==> config.mk <==
export PLATFORM = asap7
export DESIGN_NAME = alu_nibble_seq
export DESIGN_NICKNAME = d
export VERILOG_FILES = /design/src/rtl/alu_pkg.sv /design/src/rtl/alu4.sv /design/src/rtl/alu_nibble_seq.sv
export SDC_FILE = /design/constraint.sdc
export NUM_CORES = 1
export LEC_CHECK = 0
export BUFFER_PORTS_ARGS = -buffer_cell BUFx2_ASAP7_75t_R
export CAP_MARGIN = 20
export CORE_MARGIN = 1.5
export CORE_UTILIZATION = 52
export CORNER = BC
export DETAILED_ROUTE_END_ITERATION = 12
export PLACE_DENSITY = 0.73
export RECOVER_POWER = 25
export SYNTH_ARGS = -nofsm -noshare
export SYNTH_HDL_FRONTEND = slang
export SYNTH_SLANG_ARGS = --single-unit
==> constraint.sdc <==
# times in ps, capacitances in fF
create_clock -name clk -period 470 [get_ports clk]
set_clock_uncertainty 20 [all_clocks]
set_input_delay 23.5 -clock clk [delete_from_list [all_inputs] [get_ports clk]]
set_output_delay 23.5 -clock clk [all_outputs]
set_load 1 [all_outputs]
==> src/rtl/alu_pkg.sv <==
// Shared ALU operation encodings and the legality check used by the nibble
// sequencer and its alu4 slice.
package alu_pkg;

    typedef enum logic [2:0] {
        ALU_PASS_B   = 3'b000,
        ALU_ADD      = 3'b010,
        ALU_SUBTRACT = 3'b011,
        ALU_AND      = 3'b100,
        ALU_OR       = 3'b101,
        ALU_XOR      = 3'b110
    } alu_ctrl_t;

    function automatic logic alu_ctrl_legal(input logic [2:0] ctrl);
        return (ctrl != 3'b001) && (ctrl != 3'b111);
    endfunction

endpackage

==> src/rtl/alu4.sv <==
// 4-bit ALU slice with carry in/out and group propagate/generate for
// carry-lookahead use; SUB is a + ~b + c_in.
module alu4
    import alu_pkg::*;
(
    input  logic [3:0] a,
    input  logic [3:0] b,
    input  logic       cIn,
    input  logic [2:0] ctrl,
    output logic [3:0] aluOut,
    output logic       cOut,
    output logic       pg,
    output logic       gg
);

    logic [3:0] b_x;
    logic [3:0] p;
    logic [3:0] g;
    logic [4:0] sum;

    assign b_x = (ctrl == ALU_SUBTRACT) ? ~b : b;
    assign p   = a ^ b_x;
    assign g   = a & b_x;
    assign sum = {1'b0, a} + {1'b0, b_x} + {4'b0000, cIn};
    assign pg  = &p;
    assign gg  = g[3] | (p[3] & g[2]) | (p[3] & p[2] & g[1]) | (p[3] & p[2] & p[1] & g[0]);

    always_comb begin
        aluOut = 4'h0;
        cOut   = 1'b0;
        case (ctrl)
            ALU_PASS_B:   aluOut = b;
            ALU_ADD,
            ALU_SUBTRACT: {cOut, aluOut} = sum;
            ALU_AND:      aluOut = a & b;
            ALU_OR:       aluOut = a | b;
            ALU_XOR:      aluOut = a ^ b;
            default:      aluOut = 4'h0;
        endcase
    end

endmodule

==> src/rtl/alu_nibble_seq.sv <==
// WIDTH-bit ALU built from one alu4 slice stepped a nibble per cycle, LSB first.
// Define ALU_NIBBLE_SEQ_FLAGS_EN to build the carry/ovf/neg/zero flag logic.
module alu_nibble_seq
    import alu_pkg::*;
#(
    parameter int WIDTH = 16
) (
    input  logic             clk,
    input  logic             reset_n,
    input  logic             in_valid,
    output logic             in_ready,
    input  logic [WIDTH-1:0] in_a,
    input  logic [WIDTH-1:0] in_b,
    input  logic [2:0]       in_ctrl,
    output logic             out_valid,
    input  logic             out_ready,
    output logic [WIDTH-1:0] out_result,
    output logic             out_carry,
    output logic             out_ovf,
    output logic             out_neg,
    output logic             out_zero,
    output logic             out_err
);

    localparam int N     = WIDTH / 4;
    localparam int IDX_W = (N > 1) ? $clog2(N) : 1;

    typedef enum logic [1:0] {
        S_IDLE,
        S_RUN,
        S_DONE
    } seq_state_t;

    seq_state_t       state_q, state_d;
    logic [WIDTH-1:0] a_q, a_d;
    logic [WIDTH-1:0] b_q, b_d;
    logic [2:0]       ctrl_q, ctrl_d;
    logic [IDX_W-1:0] idx_q, idx_d;
    logic             carry_q, carry_d;
    logic [WIDTH-1:0] res_q, res_d;
    logic             err_q, err_d;
    logic             in_ready_q, in_ready_d;
    logic             out_valid_q, out_valid_d;

    logic [3:0] nib_a, nib_b, alu_out;
    logic       alu_cout;
    logic       ctrl_ok;
    logic       accept;
    logic       last_nib;

    assign nib_a    = a_q[idx_q*4 +: 4];
    assign nib_b    = b_q[idx_q*4 +: 4];
    assign ctrl_ok  = alu_ctrl_legal(ctrl_q);
    assign accept   = (state_q == S_IDLE) && in_ready_q && in_valid;
    assign last_nib = (state_q == S_RUN) && (idx_q == IDX_W'(N - 1));

    alu4 u_alu4 (
        .a      (nib_a),
        .b      (nib_b),
        .cIn    (carry_q),
        .ctrl   (ctrl_q),
        .aluOut (alu_out),
        .cOut   (alu_cout),
        .pg     (),
        .gg     ()
    );

    always_comb begin
        state_d  = state_q;
        a_d      = a_q;
        b_d      = b_q;
        ctrl_d   = ctrl_q;
        idx_d    = idx_q;
        carry_d  = carry_q;
        res_d    = res_q;
        err_d    = err_q;
        case (state_q)
            S_IDLE: begin
                if (accept) begin
                    a_d     = in_a;
                    b_d     = in_b;
                    ctrl_d  = in_ctrl;
                    idx_d   = '0;
                    carry_d = in_ctrl[0];
                    res_d   = '0;
                    err_d   = 1'b0;
                    state_d = S_RUN;
                end
            end
            S_RUN: begin
                // illegal ops still take N cycles but never expose slice output
                res_d[idx_q*4 +: 4] = ctrl_ok ? alu_out : 4'h0;
                carry_d = alu_cout;
                idx_d   = idx_q + 1'b1;
                if (last_nib) begin
                    err_d   = ~ctrl_ok;
                    state_d = S_DONE;
                end
            end
            S_DONE: begin
                if (out_ready) begin
                    state_d = S_IDLE;
                end
            end
            default: state_d = S_IDLE;
        endcase
        in_ready_d  = (state_d == S_IDLE);
        out_valid_d = (state_d == S_DONE);
    end

    always_ff @(posedge clk or negedge reset_n) begin
        if (!reset_n) begin
            state_q     <= S_IDLE;
            a_q         <= '0;
            b_q         <= '0;
            ctrl_q      <= '0;
            idx_q       <= '0;
            carry_q     <= 1'b0;
            res_q       <= '0;
            err_q       <= 1'b0;
            in_ready_q  <= 1'b0;
            out_valid_q <= 1'b0;
        end else begin
            state_q     <= state_d;
            a_q         <= a_d;
            b_q         <= b_d;
            ctrl_q      <= ctrl_d;
            idx_q       <= idx_d;
            carry_q     <= carry_d;
            res_q       <= res_d;
            err_q       <= err_d;
            in_ready_q  <= in_ready_d;
            out_valid_q <= out_valid_d;
        end
    end

    assign in_ready   = in_ready_q;
    assign out_valid  = out_valid_q;
    assign out_result = res_q;
    assign out_err    = err_q;

`ifdef ALU_NIBBLE_SEQ_FLAGS_EN
    logic cf_q, cf_d;
    logic ovf_q, ovf_d;
    logic neg_q, neg_d;
    logic zero_q, zero_d;
    logic is_arith;
    logic bx_msb;

    assign is_arith = ctrl_ok && (ctrl_q[2:1] == 2'b01);
    assign bx_msb   = ctrl_q[0] ? ~b_q[WIDTH-1] : b_q[WIDTH-1];

    always_comb begin
        cf_d   = cf_q;
        ovf_d  = ovf_q;
        neg_d  = neg_q;
        zero_d = zero_q;
        if (accept) begin
            cf_d   = 1'b0;
            ovf_d  = 1'b0;
            neg_d  = 1'b0;
            zero_d = 1'b0;
        end else if (last_nib) begin
            cf_d   = is_arith & alu_cout;
            ovf_d  = is_arith & (a_q[WIDTH-1] == bx_msb) & (res_d[WIDTH-1] != a_q[WIDTH-1]);
            neg_d  = res_d[WIDTH-1];
            zero_d = (res_d == '0);
        end
    end

    always_ff @(posedge clk or negedge reset_n) begin
        if (!reset_n) begin
            cf_q   <= 1'b0;
            ovf_q  <= 1'b0;
            neg_q  <= 1'b0;
            zero_q <= 1'b0;
        end else begin
            cf_q   <= cf_d;
            ovf_q  <= ovf_d;
            neg_q  <= neg_d;
            zero_q <= zero_d;
        end
    end

    assign out_carry = cf_q;
    assign out_ovf   = ovf_q;
    assign out_neg   = neg_q;
    assign out_zero  = zero_q;
`else
    assign out_carry = 1'b0;
    assign out_ovf   = 1'b0;
    assign out_neg   = 1'b0;
    assign out_zero  = 1'b0;
`endif

endmodule

# Word level (Yosys, flattened, before mapping)

Cells that the tools add are included.

Add/subtract/negate cells: 4
Eq/ne operators: 13
Shifts and indexed selects: 4
Multiplexer cells: 18
Bitwise logic cells: 5
Reductions and logical operators: 12

Operators by type and width:

| cell                                                                     | count |
|---|---|
| 4-bit negator with 34-bit output                                         | 1 |
| 4-bit by 34-bit variable shift with 16-bit output (first input constant) | 1 |
| 4-bit by 34-bit variable part select with 16-bit output                  | 1 |
| 16-bit one-hot mux with 2 select lines                                   | 1 |
| 16-bit by 5-bit variable part select with 4-bit output                   | 2 |
| 4-bit one-hot mux with 5 select lines                                    | 1 |
| 16-bit bitwise mux                                                       | 1 |
| 16-bit two-way mux                                                       | 1 |
| 3-bit equality test (second input constant)                              | 3 |
| 2-bit two-way mux                                                        | 4 |
| 4-bit two-way mux                                                        | 2 |
| 2-bit equality test (second input constant)                              | 3 |
| 3-bit by 2-bit equality test with 1-bit output (second input constant)   | 2 |
| 2-bit one-hot mux with 3 select lines                                    | 1 |
| 4-bit by 4-bit adder with 5-bit output                                   | 1 |
| 5-bit by 1-bit adder with 5-bit output                                   | 1 |
| 4-bit AND                                                                | 1 |
| 1-bit logical AND                                                        | 4 |
| 2-bit zero test                                                          | 2 |
| 1-bit two-way mux                                                        | 4 |
| 2-bit inequality test (second input constant)                            | 2 |
| 4-bit inverter                                                           | 1 |
| 4-bit bitwise OR                                                         | 1 |
| 1-bit one-hot mux with 2 select lines                                    | 2 |
| 12 further kinds                                                         | 13 |

Register bits after elaboration: 59
Input port bits: 39
Output and inout port bits: 23

# Depth between registers and ports, before layout

Gate-level depths: netlist of run 1.

Word-level depth: 10
Depth in mapped cells: 16

# Modules after synthesis

Synthesis of run 1 repeated with hierarchy kept, for this count alone.

Cell total of the unflattened synthesis: 397
Area, all modules: 53.013 um^2

By module, submodules not included:

| module         | instances | cells an instance | area an instance (um^2) | sequential area each (um^2) |
|---|---|---|---|---|
| alu_nibble_seq | 1         | 281               | 41.116                  | 21.987 |
| alu4           | 1         | 116               | 11.897                  | 0.000 |

# Worst setup path before layout of run 1

No wires, ideal clock.

Kind: register -> register
Start point: reg idx_q[1]
End point: reg res_q[11] (netlist: out_result[11])
Setup time: 14.7 ps
Arrival: 350.8 ps
Required time: 435.3 ps
Path slack: 84.5 ps
Cell stages (with the launch flop): 17
Period minus slack after synthesis: 385.5 ps
Path through: DFFASRHQNx1 -> BUFx12f -> BUFx12f -> BUFx3 -> OA211x2 -> NOR2x2 -> XNOR2x2 -> FAx1 -> NAND2x1 -> MAJx2 -> OA21x2 -> FAx1 -> INVx1 -> AO221x1 -> AO221x1 -> AOI211x1 -> OA21x2

Cells in the longest elaborated chain, start to end: 10

RTL lines:

| element                                                 | RTL line              | text |
|---|---|---|
| start: declaration                                      | alu_nibble_seq.sv:38  | `logic [IDX_W-1:0] idx_q, idx_d;` |
| start signal: assignment                                | alu_nibble_seq.sv:128 | `idx_q <= idx_d;` |
| 16-bit by 5-bit variable part select with 4-bit output  | alu_nibble_seq.sv:52  | `assign nib_b = b_q[idx_q*4 +: 4];` |
| 4-bit inverter                                          | alu4.sv:21            | `assign b_x = (ctrl == ALU_SUBTRACT) ? ~b : b;` |
| 4-bit two-way mux                                       | alu4.sv:21            |  |
| 4-bit by 4-bit adder with 5-bit output                  | alu4.sv:24            | `assign sum = {1'b0, a} + {1'b0, b_x} + {4'b0000, cIn};` |
| 5-bit by 1-bit adder with 5-bit output                  | alu4.sv:24            |  |
| 4-bit one-hot mux with 5 select lines                   | alu4.sv:31            | `case (ctrl)` |
| 4-bit two-way mux                                       | alu_nibble_seq.sv:92  | `res_d[idx_q*4 +: 4] = ctrl_ok ? alu_out : 4'h0;` |
| 4-bit by 34-bit variable part select with 16-bit output | alu_nibble_seq.sv:92  |  |
| 16-bit bitwise mux (*)                                  | alu_nibble_seq.sv:92  |  |
| 16-bit one-hot mux with 2 select lines (*)              | alu_nibble_seq.sv:77  | `case (state_q)` |
| end signal: assignment                                  | alu_nibble_seq.sv:130 | `res_q <= res_d;` |
| end: declaration                                        | alu_nibble_seq.sv:40  | `logic [WIDTH-1:0] res_q, res_d;` |

Mark *: on every way between the ends. The rest lies on a longest branch, timed or not.
A chain may end at the register's enable or synchronous reset.

# Final worst setup path of run 1

Start point: reg idx_q[0]
End point: reg res_q[7] (netlist: out_result[7])

The elaborated chain is that of the path after synthesis.

==> results of run 1 <==
-- how the worst max path moves through the flow --
stage             start        endpoint  slack (ps)  cells past startpoint
6_report       idx_q[0]   out_result[7]          71                     14
5_1_grt        idx_q[0]   out_result[7]          58                     14
4_1_cts        idx_q[0]   out_result[7]          73                     14
3_5_place_dp   idx_q[0]  out_result[11]          77                     14
3_3_place_gp   idx_q[0]  out_result[11]          82                     14
2_1_floorplan  idx_q[1]  out_result[11]          84                     16
-- synthesized netlist by cell type, types with 4 or more instances --
master / number / area [um^2]
OA21x2: 16 / 1.63
OA211x2: 12 / 1.40
BUFx2: 19 / 1.39
AND2x2: 26 / 2.27
DFFASRHQNx1: 58 / 22.0
NOR2x1: 21 / 1.84
INVx1: 45 / 1.97
XNOR2x2: 4 / 0.642
NOR2x2: 4 / 0.583
OR3x1: 14 / 1.22
AOI21x1: 4 / 0.467
NAND2x1: 24 / 2.10
AOI211x1: 5 / 0.875
AO21x1: 39 / 3.41
AO211x2: 5 / 1.17
AND3x1: 12 / 1.05
AO32x1: 9 / 1.05
AO221x1: 4 / 0.583
-- cell families (layout without fill, tap and decap cells) --
| logic type | Yosys count | after routing | share of synthesized area |
|---|---|---|---|
| compound gates | 102 | 102 | 0.235 |
| xor+xnor | 5 | 5 | 0.0161 |
| fa+ha+maj | 4 | 4 | 0.0149 |
| buf+inv | 71 | 216 | 0.0881 |
| flops | 58 | 58 | 0.441 |
| other cells | 2 | 62 | 0.00176 |
| simple gates | 111 | 111 | 0.203 |
-- worst max-delay path, stage by stage (launching register included) --
cell,delay (ps)
DFFASRHQNx1,45
INVx1,34
OA211x2,48
NOR2x2,12
XNOR2x2,24
FAx1,26
NAND2x1,20
MAJx2,19
OA21x2,17
FAx1,27
INVx1,8
AO221x1,22
AO221x1,24
AOI211x1,19
OA21x2,21
-- power by group --
part | internal (uW) | switching, uW | total, uW
combinational | 429 | 427 | 856
clock | 69.7 | 66.0 | 136
sequential | 302 | 59.9 | 362
-- area by class of cell --
type                    instances  area [um^2]  share of cell area
multi-input cells             222         23.4               0.359
flip-flops and latches         58         22.0               0.338
repair buffers                155         11.4               0.175
tie cells                      62         2.71              0.0417
inverters                      46         2.07              0.0318
well taps                      70         2.04              0.0314
clock buffers                  14         1.44              0.0222
clock inverters                 1       0.0729             0.00112
-- layer usage --
layer,vias to the layer above,wire length [um]
M7,-,0
M4,50,111
M6,0,0
M5,0,56
M1,1518,-
M2,2147,359
M3,282,533
-- through the flow --
step	hold WS, ps	instances
floorplan	-13.4	413
global placement	18.2	519
detailed placement	18.5	519
CTS	3.49	628
global route	2.06	628
finish	4.18	628
-- state kept, by name, summed over array words and instances, names as in the netlist, 2 cells and up --
signal / count
a_q: 16
b_q: 16
out_result: 16
ctrl_q: 3
idx_q: 2
-- layout by cell type, fill, tap and decap left out, types with 14 or more instances in the layout --
cell / netlist / routed
AND2x2: 26 / 26
AO21x1: 39 / 39
DFFASRHQNx1: 58 / 58
OR3x1: 14 / 14
BUFx2: 19 / 162
NAND2x1: 24 / 24
OA21x2: 16 / 16
INVx1: 45 / 45
TIEHIx1: 1 / 58
NOR2x1: 21 / 21
==> key figures, run 1 <==
Yosys
  – Yosys reg bits: just under 60
  – Syn avg cell area: 0.141 um^2
  – Post-Synthesis Cells: ~350
  – Netlist cell types: 37
  – Most used flip-flop cell after synthesis: DFFASRHQNx1
  – Sequential fraction of the synthesis area: 0.441
  – Share of flip-flops with an asynchronous set or reset: 1.00
  – Mapped cell area: roughly 50 um^2
  – Yosys warning count: 1

Layout
  – Post-route standard cell area excluding fillers: 65.1 um^2
  – Number of antenna repair diodes: 0
  – Share of the core filled with cells in the final layout: 0.704
  – Number of fill cells: 494
  – Share of layout cells above drive strength 1: 0.444
  – Area growth, synth to finish: 30.5%
  – Nets: between 500 and 600

Timing
  – Crit path setup slack, layout: 71.0 ps
  – Tightest slew margin relative to the limit: 0.275
  – Setup violation total in the final timing report: 0
  – Min Tclk post-route: roughly 400 ps
  – Total negative slack for setup checks: 0 ps
  – Final count of pins violating max slew: 0
  – Worst-Margin Slew: around 230 ps
  – Hold Violations, Final: 0
  – Fraction of the cycle the final worst path needs: 0.849
  – Achievable frequency: 2510 MHz
  – Setup repair after global routing missed its margin: false

Global route
  – Total gr overflow: 0
  – Vias in the first global route: 3,757
  – Global-route wire length before repair: 1.73 mm
  – GR Util M3: 0.165
  – Global routing usage on M2: 0.176
  – M4 capacity usage during global routing: 0.0232
  – Layer with the highest usage: M2
  – Combined global-route utilization of all metal layers: 0.0812
  – Maximum number of pins on one net before global-route repair: 59

Power
  – Cell leakage power: around 0.031 uW
  – Total power density per cell area: about 21,000 nW/um^2
  – Worst ir drop on vdd: ~5.3 mV
  – Total power of the final layout: between 1000 and 1500 uW

Drt
  – Avg Vias per Cell: between 6 and 7
  – Mean routed wirelength per cell: between 1.5 and 2 um
  – DRC violations left: 0
  – Iter 0 DRT Violations: around 110
  – Total length of routed wires: between 1 and 1.5 mm
  – Iteration count of the initial detailed-routing pass: 4
  – Detail Route Antenna Nets: 0
  – Routed vias: around 4,000

Die
  – Initial cell density of the core: 0.540
  – Ports: between 60 and 70
  – Cell row count: 35
  – Standard cell core area: just over 90 um^2
  – Die footprint: between 150 and 200 um^2
  – Die span in x: 12.8 um
  – Height of the chip: 12.8 um

Placed design
  – Buffers on Ports: 57
  – Global placer's final weighted congestion: approximately 0.55
  – Dpl hpwl: 709 um
  – Worst slack at placement: 77.5 ps
  – Cell Area, Placed: 56.7 um^2

Min path
  – Classification of the worst-slack hold path: in2reg
  – WHS Path Cells: 5
  – Endpoint with the worst hold slack: b_q[9]
  – Hold path startpoint: in_b[9]

CTS
  – Reg clk slew, reported paths: ~22 ps
  – Hold buffers post-CTS: 94
  – CTS tree: done
  – CTS-repair resized insts: 0
  – Worst-skew pair later-pin latency: roughly 45 ps
  – Total CTS buffers: 9
  – Number of H-tree branching levels: 3
  – CTS Root Buffer Type: BUFx2
  – Clock Path Buffers: 2
  – Sinks on the clock net: a little under 60
  – Post CTS Setup Buffer Count: 0

Setup path
  – Data arrival time of the critical path: between 400 and 500 ps
  – Data required time at the worst endpoint: between 400 and 500 ps
  – Reg-to-reg startpoint: idx_q[0]
  – FF-to-FF path depth: 14
  – Category of the most critical setup path: reg2reg
  – Worst setup SP type: register
  – Setup slack on the worst flop-to-flop path: 71 ps
  – Crit-path max FO: 14
  – Capturing point of the worst reg2reg path: out_result[7]
  – Critical Path End Type: register

Job
  – Maximum Capacitance Violations: 0

Status
  – Outcome: finished clean
Note: power is estimated with default switching activity, not from simulation.
==> inputs of run 2 (changes only) <==
==> constraint.sdc (replaced) <==
# times in ps, capacitances in fF
create_clock -name clk -period 385 [get_ports clk]
set_clock_uncertainty 20 [all_clocks]
set_input_delay 19.25 -clock clk [delete_from_list [all_inputs] [get_ports clk]]
set_output_delay 19.25 -clock clk [all_outputs]
set_load 1 [all_outputs]
==> key figures, run 2 (synthesis gave the netlist of run 1 again) <==
Placed design
  – Dpl hpwl: approximately 730 um
  – Buffers on Ports: 57
  – Cell Area, Placed: 57.4 um^2
  – Global placer's final weighted congestion: roughly 0.57

Layout
  – Area growth, synth to finish: 36.0%
  – Number of antenna repair diodes: 0
  – Share of the core filled with cells in the final layout: 0.734
  – Nets: 627
  – Leading cell type in the layout, fill and taps excluded: BUFx2
  – Post-route standard cell area excluding fillers: slightly below 70 um^2
  – Commonest non-fill, non-tap cells in the layout: 183 x BUFx2, 58 x DFFASRHQNx1, 58 x TIEHIx1, 45 x INVx1, 39 x AO21x1
  – Share of layout cells above drive strength 1: 0.473

Power
  – Total power density per cell area: 25,300 nW/um^2
  – Cell leakage power: around 0.034 uW
  – Total power of the final layout: around 1700 uW
  – Worst ir drop on vdd: 6.32 mV

Global route
  – Vias in the first global route: 4,000
  – Combined global-route utilization of all metal layers: 0.0864
  – Total gr overflow: 0
  – M4 capacity usage during global routing: 0.0264
  – Layer with the highest usage: M2
  – Global-route wire length before repair: 1.86 mm
  – Global routing usage on M2: 0.190
  – Maximum number of pins on one net before global-route repair: a little under 60
  – GR Util M3: 0.179

Timing
  – Tightest slew margin relative to the limit: 0.405
  – Setup violation total in the final timing report: 0
  – Fraction of the cycle the final worst path needs: 0.972
  – Hold Violations, Final: 0
  – Worst-Margin Slew: between 150 and 200 ps
  – Total negative slack for setup checks: 0 ps
  – Setup repair after global routing missed its margin: false
  – Minimum hold slack: 0.105 ps
  – Achievable frequency: approximately 2700 MHz
  – Min Tclk post-route: 374 ps
  – Final count of pins violating max slew: 0

Job
  – Maximum Capacitance Violations: 0

Drt
  – Iter 0 DRT Violations: 129
  – Routed vias: ~4,000
  – Avg Vias per Cell: between 6 and 7
  – DRC violations left: 0
  – Total length of routed wires: ~1.1 mm
  – Iteration count of the initial detailed-routing pass: 4
  – Mean routed wirelength per cell: approximately 1.7 um
  – Detail Route Antenna Nets: 0

Setup path
  – Slowest cell on the critical path: DFFASRHQNx1
  – Cell-by-cell listing of the critical path: BUFx6f > NAND2x1 > OA211x2 > NOR2x2 > FAx1 > NAND2x1 > MAJx2 > OA21x2 > FAx1 > INVx1 > AO221x1 > AO221x1 > AOI211x1 > OA21x2
  – Critical Path End Type: register
  – Worst path max stage delay: 61 ps
  – Cell family contributing the most delay on the critical path: compound AO/OA/AOI/OAI gates
  – Worst setup SP type: register
  – Crit-path max FO: 22
  – Data required time at the worst endpoint: slightly below 400 ps
  – Crit path buf inv count: 2
  – Category of the most critical setup path: reg2reg
  – Data arrival time of the critical path: between 300 and 400 ps

CTS
  – Reg clk slew, reported paths: between 20 and 25 ps
  – Clock Path Buffers: 2
  – Sinks on the clock net: slightly below 60
  – Number of H-tree branching levels: 3
  – Worst-skew pair later-pin latency: between 40 and 50 ps
  – Total CTS buffers: 9
  – CTS Root Buffer Type: BUFx2
  – CTS-repair resized insts: 0
  – CTS tree: done

Die
  – Standard cell core area: between 90 and 100 um^2
  – Ports: 62
  – Initial cell density of the core: 0.540
  – Die footprint: about 160 um^2
  – Cell row count: 35
  – Die span in x: 12.8 um
  – Height of the chip: 12.8 um

Min path
  – Classification of the worst-slack hold path: in2async

Status
  – Outcome: finished clean
run 2: report_power, final:
group / internal (uW) / switching, uW
registers: 369 / 71.0
clock network: 112 / 81.7
logic: 552 / 532
run 2: stage by stage:
stage | setup WS (ps) | cells
floorplan | 0.649 | 413
finish | 11.0 | 658
global placement | 16.3 | 526
CTS | 4.74 | 649
detailed placement | 10.7 | 526
global route | 2.46 | 658
run 2: final timing paths:
| check | from | endpoint | slack, ps | depth (start not counted) |
|---|---|---|---|---|
| worst min register to register | a_q[8] | a_q[8] | 28 | 2 |
| worst max register to register | idx_q[1] | out_result[7] | 11 | 14 |
| min in group clk | in_ctrl[1] | ctrl_q[1] | 2 | 5 |
| worst max-delay path | idx_q[1] | out_result[7] | 11 | 14 |
| worst min-delay path | reset_n | a_q[6] | 0.1 | 2 |
| max in group asynchronous | reset_n | b_q[15] | 304 | 2 |
run 2: area by class of cell:
cell class	instances	area, um^2
Sequential cell	58	22.0
Multi-Input combinational cell	222	23.4
Clock buffer	14	1.76
Fill cell	493	24.6
Tie cell	62	2.71
Inverter	46	2.07
Timing Repair Buffer	186	13.9
Tap cell	70	2.04
run 2: per-layer routing:
| metal | part of all wire | wire (um) |
|---|---|---|
| M2 | 0.35 | 390 |
| M3 | 0.52 | 582 |
| M4 | 0.10 | 115 |
| M5 | 0.033 | 37 |
| M6 | 0 | 0 |
| M7 | 0 | 0 |
run 2: what timing repair did:
item | 4_1_cts | 5_1_grt
setup endpoints to repair | 0 | 4
hold buffers | 109 | 8
endpoints found under the hold margin | 83 | 8
setup buffers | 0 | 1
==> inputs of run 3 (changes only) <==
--- a/config.mk
+++ b/config.mk
@@ -13,6 +13,7 @@
 export DETAILED_ROUTE_END_ITERATION = 12
 export PLACE_DENSITY = 0.73
 export RECOVER_POWER = 25
+export SETUP_SLACK_MARGIN = 20.0
 export SYNTH_ARGS = -nofsm -noshare
 export SYNTH_HDL_FRONTEND = slang
 export SYNTH_SLANG_ARGS = --single-unit
==> key figures, run 3 (synthesis gave the netlist of run 1 again) <==
Status
  – Outcome: finished clean

Die
  – Initial cell density of the core: 0.540
  – Standard cell core area: 92.4 um^2
  – Ports: 62
  – Height of the chip: roughly 13 um
  – Die footprint: around 160 um^2
  – Cell row count: 35
  – Die span in x: 12.8 um

Setup path
  – Category of the most critical setup path: reg2reg
  – Crit-path max FO: 5
  – Worst setup SP type: register
  – Data required time at the worst endpoint: between 300 and 400 ps
  – Data arrival time of the critical path: 375 ps
  – Critical Path End Type: register

Timing
  – Worst-Margin Slew: 195 ps
  – Achievable frequency: approximately 2800 MHz
  – Fraction of the cycle the final worst path needs: 0.944
  – Tightest slew margin relative to the limit: 0.389
  – Setup repair after global routing missed its margin: true
  – Min Tclk post-route: approximately 360 ps
  – Final count of pins violating max slew: 0
  – Setup violation total in the final timing report: 0
  – Total negative slack for setup checks: 0 ps
  – Hold Violations, Final: 0
  – Crit path setup slack, layout: 21.5 ps

Layout
  – Number of fill cells: roughly 470
  – Area growth, synth to finish: 36.9%
  – Leading cell type in the layout, fill and taps excluded: BUFx2
  – Share of layout cells above drive strength 1: 0.480
  – Commonest non-fill, non-tap cells in the layout: 185 x BUFx2, 58 x DFFASRHQNx1, 58 x TIEHIx1, 45 x INVx1, 39 x AO21x1
  – Share of the core filled with cells in the final layout: 0.739
  – Nets: 634
  – Post-route standard cell area excluding fillers: just under 70 um^2
  – Number of antenna repair diodes: 0

CTS
  – CTS tree: done
  – Clock Path Buffers: 2
  – Reg clk slew, reported paths: ~21 ps
  – Number of H-tree branching levels: 3
  – Worst-skew pair later-pin latency: 45 ps
  – Total CTS buffers: 9
  – CTS Root Buffer Type: BUFx2
  – Sinks on the clock net: 58

Power
  – Cell leakage power: 0.0340 uW
  – Total power of the final layout: approximately 1700 uW
  – Worst ir drop on vdd: 6.13 mV
  – Total power density per cell area: between 20,000 and 30,000 nW/um^2

Placed design
  – Worst slack at placement: between 9 and 10 ps
  – Global placer's final weighted congestion: 0.587
  – Buffers on Ports: 57
  – Cell Area, Placed: between 50 and 60 um^2
  – Dpl hpwl: 729 um

Drt
  – Total length of routed wires: 1.10 mm
  – Routed vias: about 4,100
  – DRC violations left: 0
  – Iter 0 DRT Violations: 83
  – Avg Vias per Cell: 6.21
  – Iteration count of the initial detailed-routing pass: 4
  – Detail Route Antenna Nets: 0
  – Mean routed wirelength per cell: between 1.5 and 2 um

Min path
  – Classification of the worst-slack hold path: in2async

Job
  – Maximum Capacitance Violations: 0

Global route
  – Maximum number of pins on one net before global-route repair: about 60
  – Combined global-route utilization of all metal layers: 0.0833
  – Total gr overflow: 0
  – Vias in the first global route: 3,846
  – Global-route wire length before repair: 1.79 mm
## run 3: changes by cell type in the layout (fill, tap and decap cells not counted), sizes merged
cell / previous run / this run
INV: 46 / 47
BUF: 200 / 207
## run 3: power by group
group / total (uW) / internal [uW] / switching, uW
Combinational: 1120 / 576 / 542
Clock: 167 / 85.1 / 81.6
Sequential: 437 / 369 / 68.3
## run 3: path summary, 6_finish.rpt
path / start / to / slack, ps / cells past startpoint
setup / recovery: idx_q[1] / out_result[7] / 21 / 15
hold / removal: reset_n / out_err / 0.8 / 2
setup reg to reg: idx_q[1] / out_result[7] / 21 / 15
hold reg to reg: b_q[13] / b_q[13] / 28 / 2
max in group asynchronous: reset_n / b_q[8] / 301 / 2
min in group clk: in_b[3] / b_q[3] / 2 / 5
## run 3: metal layers
layer  GRT usage  wire, um  up-vias
M1             -         -     1594
M2         0.186       394     2207
M3         0.171       549      286
M4        0.0225       111       48
M5        0.0273        39        0
M6             0         0        0
M7             0         0        -
## run 3: what timing repair did
| action | in CTS | in global routing |
|---|---|---|
| endpoints found under the hold margin | 96 | 7 |
| hold buffers | 110 | 7 |
| endpoints found under the setup margin | 4 | 4 |
| setup buffers | 6 | 3 |
| pin swaps | 5 | 4 |
| gates resized for setup | 0 | 1 |
## run 3: critical path, stage by stage (launching register included)
cell and delay (ps):
DFFASRHQNx1 46, BUFx3 19, NAND2x1 6, OA211x2 28, NOR2x2 9, XNOR2x2 27
FAx1 26, NAND2x1 12, MAJx2 21, OA21x2 14, FAx1 27, INVx1 8
AO221x1 21, AO221x1 23, AOI211x1 20, OA21x2 21
## run 3: area by class of cell
class                           instances  area [um^2]  share of cell area
Tie cell                               62         2.71              0.0398
Timing Repair Buffer                  193         14.5               0.213
Inverter                               46         2.07              0.0303
Sequential cell                        58         22.0               0.322
Clock inverter                          1       0.0729             0.00107
Multi-Input combinational cell        222         23.4               0.343
Tap cell                               70         2.04              0.0299
Clock buffer                           14         1.44              0.0212
## run 3: per-stage QoR
step           hold WS [ps]  instances
6_report              0.778        666
2_1_floorplan         -17.7        413
3_5_place_dp           14.2        525
3_3_place_gp           14.0        525
4_1_cts              -0.803        656
5_1_grt               0.173        666
